`config.mk`:
```
export PLATFORM = ihp-sg13g2
export DESIGN_NAME = dsp_systolic_dot_acc
export DESIGN_NICKNAME = d
export VERILOG_FILES = /design/src/rtl/dsp_systolic_pkg.sv /design/src/rtl/dsp_sync_fifo.sv /design/src/rtl/dsp_systolic_dot_acc.sv
export SDC_FILE = /design/constraint.sdc
export NUM_CORES = 1
export LEC_CHECK = 0
export ABC_AREA = 1
export BUFFER_PORTS_ARGS = -buffer_cell sg13g2_buf_2
export CAP_MARGIN = 5
export CORE_AREA = 17 17 264 267
export CTS_BUF_LIST = sg13g2_buf_16
export CTS_CLUSTER_SIZE = 8
export DETAILED_ROUTE_END_ITERATION = 8
export DIE_AREA = 0 0 281 284
export GPL_ROUTABILITY_DRIVEN = 0
export GPL_TIMING_DRIVEN = 0
export PLACE_DENSITY = 0.73
export SYNTH_ARGS = -nofsm -noshare
export SYNTH_HDL_FRONTEND = slang
export SYNTH_SLANG_ARGS = --single-unit
export TNS_END_PERCENT = 50
```
`constraint.sdc`:
```
create_clock -name clk -period 6.7 [get_ports clk]
set_clock_uncertainty 0.05 [all_clocks]
set_input_delay 1.675 -clock clk [delete_from_list [all_inputs] [get_ports clk]]
set_output_delay 1.675 -clock clk [all_outputs]
set_load 0.01 [all_outputs]
```
`src/rtl/dsp_systolic_pkg.sv`:
```
// Shared types and helpers for the systolic dot-product accumulator.
// Holds the chunk tag, the completed-sum record and the saturating adder.
package dsp_systolic_pkg;

    localparam int DEF_RESULT_A_WIDTH = 44;
    localparam int DEF_ACC_WIDTH      = 48;
    localparam int DEF_CNT_WIDTH      = 16;
    localparam int MAX_W              = 64;

    typedef struct packed {
        logic v;
        logic last;
    } tag_t;

    typedef struct packed {
        logic signed [DEF_ACC_WIDTH-1:0] sum;
        logic [DEF_CNT_WIDTH-1:0]        count;
        logic                            sat;
    } res_t;

    typedef struct packed {
        logic signed [MAX_W-1:0] sum;
        logic                    ovf;
    } sat_out_t;

    // Operands must already fit in 'width' signed bits, so MAX_W never overflows.
    function automatic sat_out_t sat_add(input logic signed [MAX_W-1:0] a,
                                         input logic signed [MAX_W-1:0] b,
                                         input int unsigned             width);
        logic signed [MAX_W-1:0] s;
        logic signed [MAX_W-1:0] hi;
        logic signed [MAX_W-1:0] lo;
        sat_out_t                r;
        s     = a + b;
        hi    = (64'sd1 <<< (width - 1)) - 64'sd1;
        lo    = -hi - 64'sd1;
        r.ovf = (s > hi) || (s < lo);
        r.sum = (s > hi) ? hi : ((s < lo) ? lo : s);
        return r;
    endfunction

endpackage

```
`src/rtl/dsp_sync_fifo.sv`:
```
// Generic show-ahead synchronous FIFO; the head word is visible while valid.
// Writes land one cycle after push; push and pop may coincide, even when full.
module dsp_sync_fifo #(
    parameter int WIDTH = 8,
    parameter int DEPTH = 4
) (
    input  logic                     clk,
    input  logic                     rst_n,
    input  logic                     push,
    input  logic [WIDTH-1:0]         push_data,
    input  logic                     pop,
    output logic [WIDTH-1:0]         pop_data,
    output logic                     valid,
    output logic [$clog2(DEPTH):0]   count
);
    localparam int AW = $clog2(DEPTH);
    localparam int CW = AW + 1;

    logic [WIDTH-1:0] mem [DEPTH];
    logic [AW-1:0]    wr_ptr;
    logic [AW-1:0]    rd_ptr;
    logic             full;
    logic             do_pop;
    logic             do_push;

    assign full     = (count == CW'(DEPTH));
    assign valid    = (count != '0);
    assign do_pop   = pop && valid;
    assign do_push  = push && (!full || do_pop);
    assign pop_data = valid ? mem[rd_ptr] : '0;

    always_ff @(posedge clk) begin
        if (do_push) begin
            mem[wr_ptr] <= push_data;
        end
    end

    // Pointers wrap naturally because DEPTH is a power of two.
    always_ff @(posedge clk or negedge rst_n) begin
        if (!rst_n) begin
            wr_ptr <= '0;
            rd_ptr <= '0;
            count  <= '0;
        end else begin
            if (do_push) begin
                wr_ptr <= wr_ptr + AW'(1);
            end
            if (do_pop) begin
                rd_ptr <= rd_ptr + AW'(1);
            end
            case ({do_push, do_pop})
                2'b10:   count <= count + CW'(1);
                2'b01:   count <= count - CW'(1);
                default: count <= count;
            endcase
        end
    end

    a_no_push_when_full: assert property (@(posedge clk) disable iff (!rst_n)
        (push && full) |-> do_pop);

endmodule

```
`src/rtl/dsp_systolic_dot_acc.sv`:
```
// Tags chunks entering the fixed-latency dot-product chain, re-aligns them with
// the chain result, accumulates long dot products and queues completed sums.
module dsp_systolic_dot_acc
    import dsp_systolic_pkg::*;
#(
    parameter int NUM            = 8,
    parameter int RESULT_A_WIDTH = DEF_RESULT_A_WIDTH,
    parameter int DSP_LATENCY    = 6,
    parameter int ACC_WIDTH      = DEF_ACC_WIDTH,
    parameter int FIFO_DEPTH     = 4,
    parameter int CNT_WIDTH      = DEF_CNT_WIDTH
) (
    input  logic                             clk,
    input  logic                             rst_n,
    input  logic                             in_valid,
    input  logic                             in_last,
    output logic                             in_ready,
    input  logic signed [RESULT_A_WIDTH-1:0] dsp_result,
    output logic                             out_valid,
    input  logic                             out_ready,
    output logic signed [ACC_WIDTH-1:0]      out_data,
    output logic [CNT_WIDTH-1:0]             out_count,
    output logic                             out_sat
);
    localparam int CRED_W = $clog2(FIFO_DEPTH + 1);
    localparam int RES_W  = ACC_WIDTH + CNT_WIDTH + 1;

    typedef struct packed {
        logic signed [ACC_WIDTH-1:0] sum;
        logic [CNT_WIDTH-1:0]        count;
        logic                        sat;
    } acc_res_t;

    if (ACC_WIDTH < RESULT_A_WIDTH) begin : g_acc_too_narrow
        $fatal(1, "ACC_WIDTH must be >= RESULT_A_WIDTH");
    end
    if (ACC_WIDTH >= MAX_W) begin : g_acc_too_wide
        $fatal(1, "ACC_WIDTH must be < 64");
    end
    if (DSP_LATENCY < 1) begin : g_bad_latency
        $fatal(1, "DSP_LATENCY must be >= 1");
    end
    if (FIFO_DEPTH < 2 || (FIFO_DEPTH & (FIFO_DEPTH - 1)) != 0) begin : g_bad_depth
        $fatal(1, "FIFO_DEPTH must be a power of two >= 2");
    end
    if (NUM < 1) begin : g_bad_num
        $fatal(1, "NUM must be >= 1");
    end

    tag_t                        tag_pipe [DSP_LATENCY];
    tag_t                        tail;
    logic                        accept;
    logic                        pop;
    logic                        push;
    logic signed [ACC_WIDTH-1:0] acc;
    logic signed [ACC_WIDTH-1:0] base;
    logic                        first;
    logic                        sat_flag;
    logic [CNT_WIDTH-1:0]        cnt;
    logic [CNT_WIDTH-1:0]        cnt_inc;
    sat_out_t                    add;
    acc_res_t                    push_data;
    acc_res_t                    head;
    logic [CRED_W-1:0]           credits;
    logic [$clog2(FIFO_DEPTH):0] fifo_count;

    assign accept = in_valid && in_ready;
    assign pop    = out_valid && out_ready;
    assign tail   = tag_pipe[DSP_LATENCY-1];

    // The chain cannot stall, so the tag pipe shifts every cycle regardless.
    always_ff @(posedge clk or negedge rst_n) begin
        if (!rst_n) begin
            for (int i = 0; i < DSP_LATENCY; i++) begin
                tag_pipe[i] <= '0;
            end
        end else begin
            tag_pipe[0] <= tag_t'{v: accept, last: accept && in_last};
            for (int i = 1; i < DSP_LATENCY; i++) begin
                tag_pipe[i] <= tag_pipe[i-1];
            end
        end
    end

    always_comb begin
        base           = first ? '0 : acc;
        add            = sat_add(MAX_W'(base), MAX_W'(dsp_result), ACC_WIDTH);
        cnt_inc        = (&cnt) ? cnt : cnt + CNT_WIDTH'(1);
        push           = tail.v && tail.last;
        push_data.sum  = add.sum[ACC_WIDTH-1:0];
        push_data.count = cnt_inc;
        push_data.sat  = sat_flag | add.ovf;
    end

    always_ff @(posedge clk or negedge rst_n) begin
        if (!rst_n) begin
            acc      <= '0;
            first    <= 1'b1;
            cnt      <= '0;
            sat_flag <= 1'b0;
        end else if (tail.v) begin
            if (tail.last) begin
                acc      <= '0;
                first    <= 1'b1;
                cnt      <= '0;
                sat_flag <= 1'b0;
            end else begin
                acc      <= push_data.sum;
                first    <= 1'b0;
                cnt      <= cnt_inc;
                sat_flag <= push_data.sat;
            end
        end
    end

    // A credit is taken when a last chunk is accepted and returned when its sum leaves.
    always_ff @(posedge clk or negedge rst_n) begin
        if (!rst_n) begin
            credits <= '0;
        end else begin
            case ({accept && in_last, pop})
                2'b10:   credits <= credits + CRED_W'(1);
                2'b01:   credits <= credits - CRED_W'(1);
                default: credits <= credits;
            endcase
        end
    end

    assign in_ready = (credits < CRED_W'(FIFO_DEPTH));

    dsp_sync_fifo #(
        .WIDTH (RES_W),
        .DEPTH (FIFO_DEPTH)
    ) u_fifo (
        .clk       (clk),
        .rst_n     (rst_n),
        .push      (push),
        .push_data (push_data),
        .pop       (pop),
        .pop_data  (head),
        .valid     (out_valid),
        .count     (fifo_count)
    );

    assign out_data  = head.sum;
    assign out_count = head.count;
    assign out_sat   = head.sat;

    a_credits_cover_fifo: assert property (@(posedge clk) disable iff (!rst_n)
        fifo_count <= credits);
    a_sum_fits_acc: assert property (@(posedge clk) disable iff (!rst_n)
        add.sum == MAX_W'(push_data.sum));

endmodule
```
==> flow_metrics.env, run 1 <==
export IMPL_slowest_delay_ns=0.30
export IMPL_drv_fanout=0
export IMPL_final_layout_size_suffix_gt1_frac=0.1386
export IMPL_ys_top_cells_by_count="357 x o21ai_1, 348 x dfrbpq_1, 298 x inv_1, 264 x a21oi_1, 221 x nand2_1"
export IMPL_period_needed_ns=5.554
export IMPL_grt_pass1_wl_um=119800
export IMPL_rsz0062_at_grt="false"
export IMPL_fin_nets=2853
export IMPL_ff2ff_setup_slack_ns=1.76
export IMPL_startpoint="dsp_result[0]"
export IMPL_path_class="in -> reg"
export IMPL_grt_pass1_vias=16882
export IMPL_slew_viol_final=0
export IMPL_start_kind="input port"
export IMPL_reg2regPathDepth=31
export IMPL_grt_start_max_net_pins=9
export IMPL_outcome="complete, no violations"
export IMPL_synth_most_common_cell="o21ai_1"
export IMPL_synth_area_mux_share=0.06399
export IMPL_cp_data_required_time_ns=6.80
export IMPL_worstReg2RegStart="first$_DFFE_PN1P_"
export IMPL_peakVddDrop_mv=4.802
export IMPL_cts_resized=0
export IMPL_synth_compound_area_share=0.1678
export IMPL_fin_crit_sh=0.8290
export IMPL_cts_setup_buffers=0
export IMPL_synth_area_leaders="dfrbpq_1 50%, o21ai_1 9.4%, a21oi_1 7.0%"
export IMPL_core_sq_mm=0.06062
export IMPL_reg2reg_to="u_fifo.mem[3][27]$_DFFE_PP_"
export IMPL_start_util=0.5660
export IMPL_ant_nets=0
export IMPL_cts_tree="built"
export IMPL_ioPinCount=116
export IMPL_critPathMaxFanout=8
export IMPL_fp_dieW_um=281
export IMPL_drc=0
export IMPL_critical_path_slowest_cell="buf_1"
export IMPL_crit_path_end_kind="flip-flop"
export IMPL_ys_ff_latch=348
export IMPL_cp_top_family="simple AND/OR/NAND/NOR gates"
export IMPL_worst_path_most_repeated_cell="nand2_2"
export IMPL_place_area_sq_mm=0.03824
export IMPL_clock_sinks=348
export IMPL_endpoint="u_fifo.mem[3][27]$_DFFE_PP_"
export IMPL_synth_area_sq_mm=0.03431
export IMPL_die_area_sq_mm=0.07980
export IMPL_dr_first_iter_drc_count=1130
export IMPL_fmax_mhz=180.0
export IMPL_syn_area_per_cell_sq_um=15.34
export IMPL_antenna_found_initial=0
export IMPL_antenna_cells=0
export IMPL_synth_xor_area_frac=0.02538
export IMPL_ys_flop_type="dfrbpq_1"
export IMPL_relSlewSlack=0.8177
export IMPL_die_h_um=284
export IMPL_synth_top_cell_by_area="dfrbpq_1"
export IMPL_yosys_warnings=1
export IMPL_tap_cells=0
export IMPL_ys_seq_area_frac=0.4969
export IMPL_io_buffers=114
export IMPL_worstMarginPinSlew_ns=0.4572
export IMPL_p_per_area_mw_per_mm2=224.0
export IMPL_cp_arrival_ns=5.65
export IMPL_path_depth=42
export IMPL_syn2layout_area_growth_pct=19.02
export IMPL_synthDistinctLibCells=28
export IMPL_power_leakage_nw=1488
export IMPL_cts_root_buf="buf_16"
export IMPL_clk_latency_ns=0.27
export IMPL_cts_buffers=53
export IMPL_clkTransAtPathRegs_ns=0.02
export IMPL_viasPerCell=5.926
export IMPL_clk_path_buf_depth=3
export IMPL_setup_viol=0
export IMPL_avgRoutedWirePerCell_um=28.18
export IMPL_vias=16634
export IMPL_hold_class="reg -> reg"
export IMPL_place_hpwl_um=62240
export IMPL_synthesis_instances=2236
export IMPL_firstDrtPassIters=6
export IMPL_grt_usage=0.1281
export IMPL_yosys_area_share_simple=0.1573
export IMPL_num_rows=65
export IMPL_fin_tns_setup_ns=0
export IMPL_hold_viol_final=0
export IMPL_overflow=0
export IMPL_wirelength_um=79090
export IMPL_synth_comb_area_leader="compound AO/OA/AOI/OAI gates"
export IMPL_cts_hold_buf=0
export IMPL_h_tree_depth=3
export IMPL_design_area_sq_mm=0.04083
export IMPL_cp_buffers_inverters=5
export IMPL_cap_violations=0
export IMPL_synth_top_area_frac=0.4969
metrics by stage:
stage	power [W]	std cells	hold slack, ns	util	setup slack (ns)
CTS	0.009137	2807	0.1368	0.6736	1.176
global route	0.009617	2807	0.1431	0.6736	0.9342
global placement	0.007002	2609	0.1340	0.6140	1.713
floorplan	0.006021	2495	0.1336	-	2.386
finish	0.009146	2807	0.1386	0.6736	1.146
detailed placement	0.007246	2749	0.1342	0.6308	0.9088
kinds of logic (layout without fill, tap and decap cells):
| kind of cell | Yosys count | count (layout) |
|---|---|---|
| buf+inv | 454 | 766 |
| simple gates | 622 | 622 |
| other cells | 1 | 260 |
| compound gates | 630 | 630 |
| mux | 121 | 121 |
| flops | 348 | 348 |
| xor+xnor | 60 | 60 |
power by group:
group	switching [W]	internal [W]
clock	0.000635	0.00124
sequential	0.000164	0.00366
combinational	0.00225	0.00119
sequential cells by signal, indices dropped and copies added, names as in the netlist, 2 cells and up:
name / count
credits: 3
u_fifo.rd_ptr: 2
cnt: 16
u_fifo.mem: 260
acc: 48
tag_pipe: 12
u_fifo.count: 3
u_fifo.wr_ptr: 2
layer usage:
| metal | GRT usage | wire [um] |
|---|---|---|
| Metal3 | 0.2092 | 35880 |
| Metal2 | 0.3073 | 39070 |
| Metal5 | 0.001236 | 247 |
| Metal4 | 0.005739 | 3900 |
final cells by class:
class,count,area [sq um]
Clock inverter,1,10.89
Multi-Input combinational cell,1433,14220
Sequential cell,348,17050
Timing Repair Buffer,254,2050
Buffer,156,1412
Fill cell,2948,19780
Tie cell,260,1887
Clock buffer,57,2586
Inverter,298,1622
worst min path at each step:
stage / from / to / slack (ns) / cells after the start
final: tag_pipe[7]$_DFF_PN0_ / tag_pipe[5]$_DFF_PN0_ / 0.14 / 0
after CTS: tag_pipe[7]$_DFF_PN0_ / tag_pipe[5]$_DFF_PN0_ / 0.14 / 0
after global placement: tag_pipe[11]$_DFF_PN0_ / tag_pipe[9]$_DFF_PN0_ / 0.13 / 0
after global routing: tag_pipe[8]$_DFF_PN0_ / tag_pipe[6]$_DFF_PN0_ / 0.14 / 0
after detailed placement: tag_pipe[8]$_DFF_PN0_ / tag_pipe[6]$_DFF_PN0_ / 0.13 / 0
after floorplan: tag_pipe[2]$_DFF_PN0_ / tag_pipe[0]$_DFF_PN0_ / 0.13 / 0
cell usage in the layout (no fill, tap or decap), types with 2 or more instances in the layout:
master / netlist / routed
a21o_1: 4 / 4
a21oi_1: 264 / 264
a21oi_2: 2 / 2
a221oi_1: 3 / 3
and2_1: 3 / 3
and3_1: 3 / 3
buf_1: 115 / 255
buf_16: 2 / 59
buf_2: 28 / 142
buf_4: 3 / 3
buf_8: 8 / 8
dfrbpq_1: 348 / 348
inv_1: 298 / 298
mux2_1: 121 / 121
nand2_1: 221 / 221
nand2_2: 170 / 170
nand2b_1: 33 / 33
nand3_1: 31 / 31
nor2_1: 102 / 102
nor2b_1: 17 / 17
nor2b_2: 3 / 3
nor3_1: 36 / 36
nor4_1: 2 / 2
o21ai_1: 357 / 357
tiehi: 1 / 260
xnor2_1: 52 / 52
xor2_1: 8 / 8
Power figures use the tool's default switching activity.
==> run 2, diff against run 1 <==
Clock period 6.7 ns to 5.35 ns, I/O delays scaled along.
==> flow_metrics.env, run 2 (synthesized netlist as in run 1, its figures left out) <==
export IMPL_vias=16589
export IMPL_start_kind="input port"
export IMPL_final_cell_mix="357 x o21ai_1, 348 x dfrbpq_1, 298 x inv_1, 264 x a21oi_1, 260 x tiehi"
export IMPL_final_layout_size_suffix_gt1_frac=0.1393
export IMPL_power_leakage_nw=1488
export IMPL_worstMarginPinSlew_ns=0.3450
export IMPL_h_tree_depth=3
export IMPL_crit_path_end_kind="flip-flop"
export IMPL_critical_path_slowest_cell="buf_1"
export IMPL_die_h_um=284
export IMPL_fin_crit_sh=0.9483
export IMPL_io_buffers=114
export IMPL_grt_pass1_vias=16882
export IMPL_period_needed_ns=5.073
export IMPL_ioPinCount=116
export IMPL_die_area_sq_mm=0.07980
export IMPL_placedCellCount=2749
export IMPL_clkTransAtPathRegs_ns=0.02
export IMPL_avgRoutedWirePerCell_um=28.17
export IMPL_fillers=2947
export IMPL_core_sq_mm=0.06062
export IMPL_peakVddDrop_mv=6.003
export IMPL_drv_fanout=0
export IMPL_hold_class="reg -> reg"
export IMPL_fin_tns_setup_ns=0
export IMPL_cts_buffers=53
export IMPL_fin_nets=2853
export IMPL_rsz0062_at_grt="false"
export IMPL_firstDrtPassIters=5
export IMPL_dr_first_iter_drc_count=1067
export IMPL_clk_path_buf_depth=3
export IMPL_hp_start="tag_pipe[7]$_DFF_PN0_"
export IMPL_tap_cells=0
export IMPL_hold_ws_ns=0.1388
export IMPL_relSlewSlack=0.8624
export IMPL_largest_register_ffs=260
export IMPL_top_register="u_fifo.mem"
export IMPL_overflow=0
export IMPL_grt_usage=0.1281
export IMPL_cp_arrival_ns=5.15
export IMPL_drc=0
export IMPL_start_util=0.5660
export IMPL_fmax_mhz=197.1
export IMPL_cts_tree="built"
export IMPL_critPathMaxFanout=8
export IMPL_p_per_area_mw_per_mm2=280.4
export IMPL_final_common_cell="o21ai_1"
export IMPL_fp_dieW_um=281
export IMPL_syn2layout_area_growth_pct=19.03
export IMPL_outcome="complete, no violations"
export IMPL_viasPerCell=5.910
export IMPL_slew_viol_final=0
export IMPL_reg_top3="u_fifo.mem (260), acc (48), cnt (16)"
export IMPL_cts_root_buf="buf_16"
export IMPL_place_hpwl_um=62240
export IMPL_hold_viol_final=0
export IMPL_grt_start_max_net_pins=9
export IMPL_grt_pass1_wl_um=119800
export IMPL_startpoint="dsp_result[0]"
export IMPL_cts_hold_buf=0
export IMPL_clk_latency_ns=0.27
export IMPL_cp_data_required_time_ns=5.43
export IMPL_num_rows=65
export IMPL_cap_violations=0
export IMPL_path_class="in -> reg"
export IMPL_worstReg2RegStart="first$_DFFE_PN1P_"
export IMPL_slowest_delay_ns=0.24
export IMPL_clock_sinks=348
export IMPL_design_area_sq_mm=0.04084
export IMPL_cts_setup_buffers=0
export IMPL_worst_path_most_repeated_cell="nand2_2"
export IMPL_setup_viol=0
export IMPL_wirelength_um=79060
export IMPL_ant_nets=0
export IMPL_antenna_cells=0
export IMPL_place_area_sq_mm=0.03824
export IMPL_layout_cells_non_filler=2807
export IMPL_antenna_found_initial=0
==> run 2: changes by cell type in the layout (fill, tap and decap cells not counted) <==
cell,previous run,this run
buf_1,255,253
buf_2,142,144
==> run 2: critical path: cells and delay by family <==
kind	cells	cell delay [ns]
AOI/OAI and AO/OA	1	0.06
buffers and inverters	6	0.81
and+or+nand+nor	37	2.96
==> run 2: area by class of cell <==
cell class,count,area [sq um],area share
repair buffers,254,2054,0.05029
tie cells,260,1887,0.04621
inverters,298,1622,0.03972
clock inverters,1,10.89,0.0002666
clock buffers,57,2586,0.06331
plain buffers,156,1412,0.03457
multi-input cells,1433,14220,0.3482
flip-flops and latches,348,17050,0.4175
==> run 2: worst paths after layout <==
path | end | slack [ns] | cells past startpoint
setup / recovery | u_fifo.mem[1][45]$_DFFE_PP_ | 0.28 | 44
hold / removal | tag_pipe[5]$_DFF_PN0_ | 0.14 | 0
setup reg to reg | u_fifo.mem[3][27]$_DFFE_PP_ | 0.63 | 31
hold reg to reg | tag_pipe[5]$_DFF_PN0_ | 0.14 | 0
max in group asynchronous | acc[21]$_DFFE_PN0P_ | 2.97 | 4
min in group asynchronous | u_fifo.rd_ptr[1]$_DFFE_PN0P_ | 1.50 | 2
==> run 2: what timing repair did <==
item | 4_1_cts | 5_1_grt
gates resized for setup | 0 | 2
endpoints found under the hold margin | 0 | 0
endpoints found under the setup margin | 0 | 98
==> run 2: metal layers <==
layer	wire, um	share of wire	GRT usage
Metal2	39000	0.49	0.3073
Metal3	35760	0.45	0.2092
Metal4	4067	0.051	0.005739
Metal5	230	0.0029	0.001236
==> run 2: where the power goes <==
| part | internal, W | switching, W |
|---|---|---|
| registers | 0.00459 | 0.000204 |
| clock network | 0.00155 | 0.000794 |
| logic | 0.00149 | 0.00282 |
==> run 2: stage by stage <==
| step | power, W | utilization | setup WS (ns) |
|---|---|---|---|
| floorplan | 0.007540 | - | 1.373 |
| global placement | 0.008769 | 0.6140 | 0.7002 |
| detailed placement | 0.009074 | 0.6308 | -0.1037 |
| CTS | 0.01144 | 0.6736 | 0.1631 |
| global route | 0.01204 | 0.6737 | 0.08453 |
| finish | 0.01145 | 0.6737 | 0.2766 |
==> run 3, diff against run 2 <==
==> constraint.sdc (replaced) <==
create_clock -name clk -period 5.35 [get_ports clk]
set_clock_uncertainty 0.05 [all_clocks]
set_input_delay 0 -clock clk [delete_from_list [all_inputs] [get_ports clk]]
set_output_delay 0 -clock clk [all_outputs]
set_load 0.01 [all_outputs]
==> flow_metrics.env, run 3 (synthesized netlist as in run 1, its figures left out) <==
export IMPL_grt_usage=0.1282
export IMPL_worst_path_most_repeated_cell="buf_1"
export IMPL_fin_nets=2856
export IMPL_grt_pass1_vias=16897
export IMPL_setup_viol=0
export IMPL_final_common_cell="o21ai_1"
export IMPL_p_per_area_mw_per_mm2=280.1
export IMPL_power_leakage_nw=1486
export IMPL_critical_path_slowest_cell="buf_1"
export IMPL_die_h_um=284
export IMPL_critPathMaxFanout=8
export IMPL_dr_first_iter_drc_count=1081
export IMPL_firstDrtPassIters=7
export IMPL_cts_resized=0
export IMPL_period_needed_ns=4.919
export IMPL_worstReg2RegStart="first$_DFFE_PN1P_"
export IMPL_hold_class="in -> reg"
export IMPL_hp_start="dsp_result[0]"
export IMPL_largest_register_ffs=260
export IMPL_clk_path_buf_depth=3
export IMPL_clock_sinks=348
export IMPL_startpoint="first$_DFFE_PN1P_"
export IMPL_hold_ws_ns=0.1108
export IMPL_relSlewSlack=0.8203
export IMPL_top_register="u_fifo.mem"
export IMPL_cts_root_buf="buf_16"
export IMPL_start_kind="flip-flop"
export IMPL_reg_top3="u_fifo.mem (260), acc (48), cnt (16)"
export IMPL_grt_pass1_wl_um=119900
export IMPL_postLayoutCoreUtil=0.6744
export IMPL_cp_arrival_ns=5.02
export IMPL_p_total_w=0.01145
export IMPL_clk_latency_ns=0.27
export IMPL_rsz0062_at_grt="false"
export IMPL_slew_viol_final=0
export IMPL_cp_buffers_inverters=17
export IMPL_cp_data_required_time_ns=5.45
export IMPL_final_layout_size_suffix_gt1_frac=0.1384
export IMPL_worstMarginPinSlew_ns=0.4505
export IMPL_cts_hold_buf=3
export IMPL_final_cell_mix="357 x o21ai_1, 348 x dfrbpq_1, 298 x inv_1, 264 x a21oi_1, 260 x tiehi"
export IMPL_cp_top_family="buffers and inverters"
export IMPL_h_tree_depth=3
export IMPL_fmax_mhz=203.3
export IMPL_fp_dieW_um=281
export IMPL_hold_viol_final=0
export IMPL_place_hpwl_um=62240
export IMPL_vias=16586
export IMPL_peakVddDrop_mv=6.008
export IMPL_ioPinCount=116
export IMPL_wirelength_um=79090
export IMPL_drv_fanout=0
export IMPL_cts_setup_buffers=0
export IMPL_core_sq_mm=0.06062
export IMPL_viasPerCell=5.902
export IMPL_cts_buffers=53
export IMPL_num_rows=65
export IMPL_cts_tree="built"
export IMPL_multiInputGateArea_sq_mm=0.01422
export IMPL_drc=0
export IMPL_fillers=2946
export IMPL_antenna_cells=0
export IMPL_slowest_delay_ns=0.36
export IMPL_avgRoutedWirePerCell_um=28.14
export IMPL_cap_violations=0
export IMPL_fin_tns_setup_ns=0
export IMPL_io_buffers=114
export IMPL_register_area_sq_mm=0.01705
export IMPL_overflow=0
export IMPL_path_class="reg -> reg"
export IMPL_ant_nets=0
export IMPL_grt_start_max_net_pins=9
export IMPL_start_util=0.5660
export IMPL_clkTransAtPathRegs_ns=0.02
export IMPL_die_area_sq_mm=0.07980
export IMPL_outcome="complete, no violations"
export IMPL_crit_path_end_kind="flip-flop"
export IMPL_antenna_found_initial=0
export IMPL_syn2layout_area_growth_pct=19.17
export IMPL_tap_cells=0
export IMPL_fin_crit_sh=0.9195
run 3: worst min-delay path, delay by kind of cell:
kind | cells | cell delay (ns)
compound gates | 2 | 0.21
buf+inv | 1 | 0.08
xor+xnor | 1 | 0.10
run 3: layer usage:
metal | vias to the layer above | track usage | routed length (um)
Metal5 | - | 0.001236 | 338
Metal4 | 26 | 0.005739 | 4088
Metal3 | 559 | 0.2092 | 35720
Metal2 | 7610 | 0.3075 | 38940
Metal1 | 8391 | - | -
run 3: report_power, final:
group | total, W | switching (W) | internal (W)
combinational | 0.00431 | 0.00282 | 0.00149
sequential | 0.00480 | 0.000206 | 0.00459
clock | 0.00234 | 0.000791 | 0.00155
total | 0.0114 | 0.00381 | 0.00763
run 3: worst paths after layout:
check,depth (start not counted),end,slack [ns]
setup / recovery,31,u_fifo.mem[3][27]$_DFFE_PP_,0.43
hold / removal,4,acc[0]$_DFFE_PN0P_,0.11
setup reg to reg,31,u_fifo.mem[3][27]$_DFFE_PP_,0.43
hold reg to reg,0,tag_pipe[5]$_DFF_PN0_,0.14
max in group asynchronous,4,acc[21]$_DFFE_PN0P_,4.34
min in group asynchronous,2,u_fifo.rd_ptr[1]$_DFFE_PN0P_,0.18
run 3: layout make-up:
class | instances | share of cell area
tie | 260 | 0.04615
inverter | 298 | 0.03968
timing repair buffer | 257 | 0.05135
buffer | 156 | 0.03453
sequential | 348 | 0.4170
clock buffer | 57 | 0.06324
multi-input combinational | 1433 | 0.3478
clock inverter | 1 | 0.0002663
run 3: metrics by stage:
stage	setup WS, ns	area [sq um]	instances
6_report	0.4307	40880	2810
5_1_grt	0.05855	40880	2810
4_1_cts	0.4399	40880	2810
3_5_place_dp	0.4871	38240	2749
3_3_place_gp	1.874	37220	2609
2_1_floorplan	2.442	36190	2495
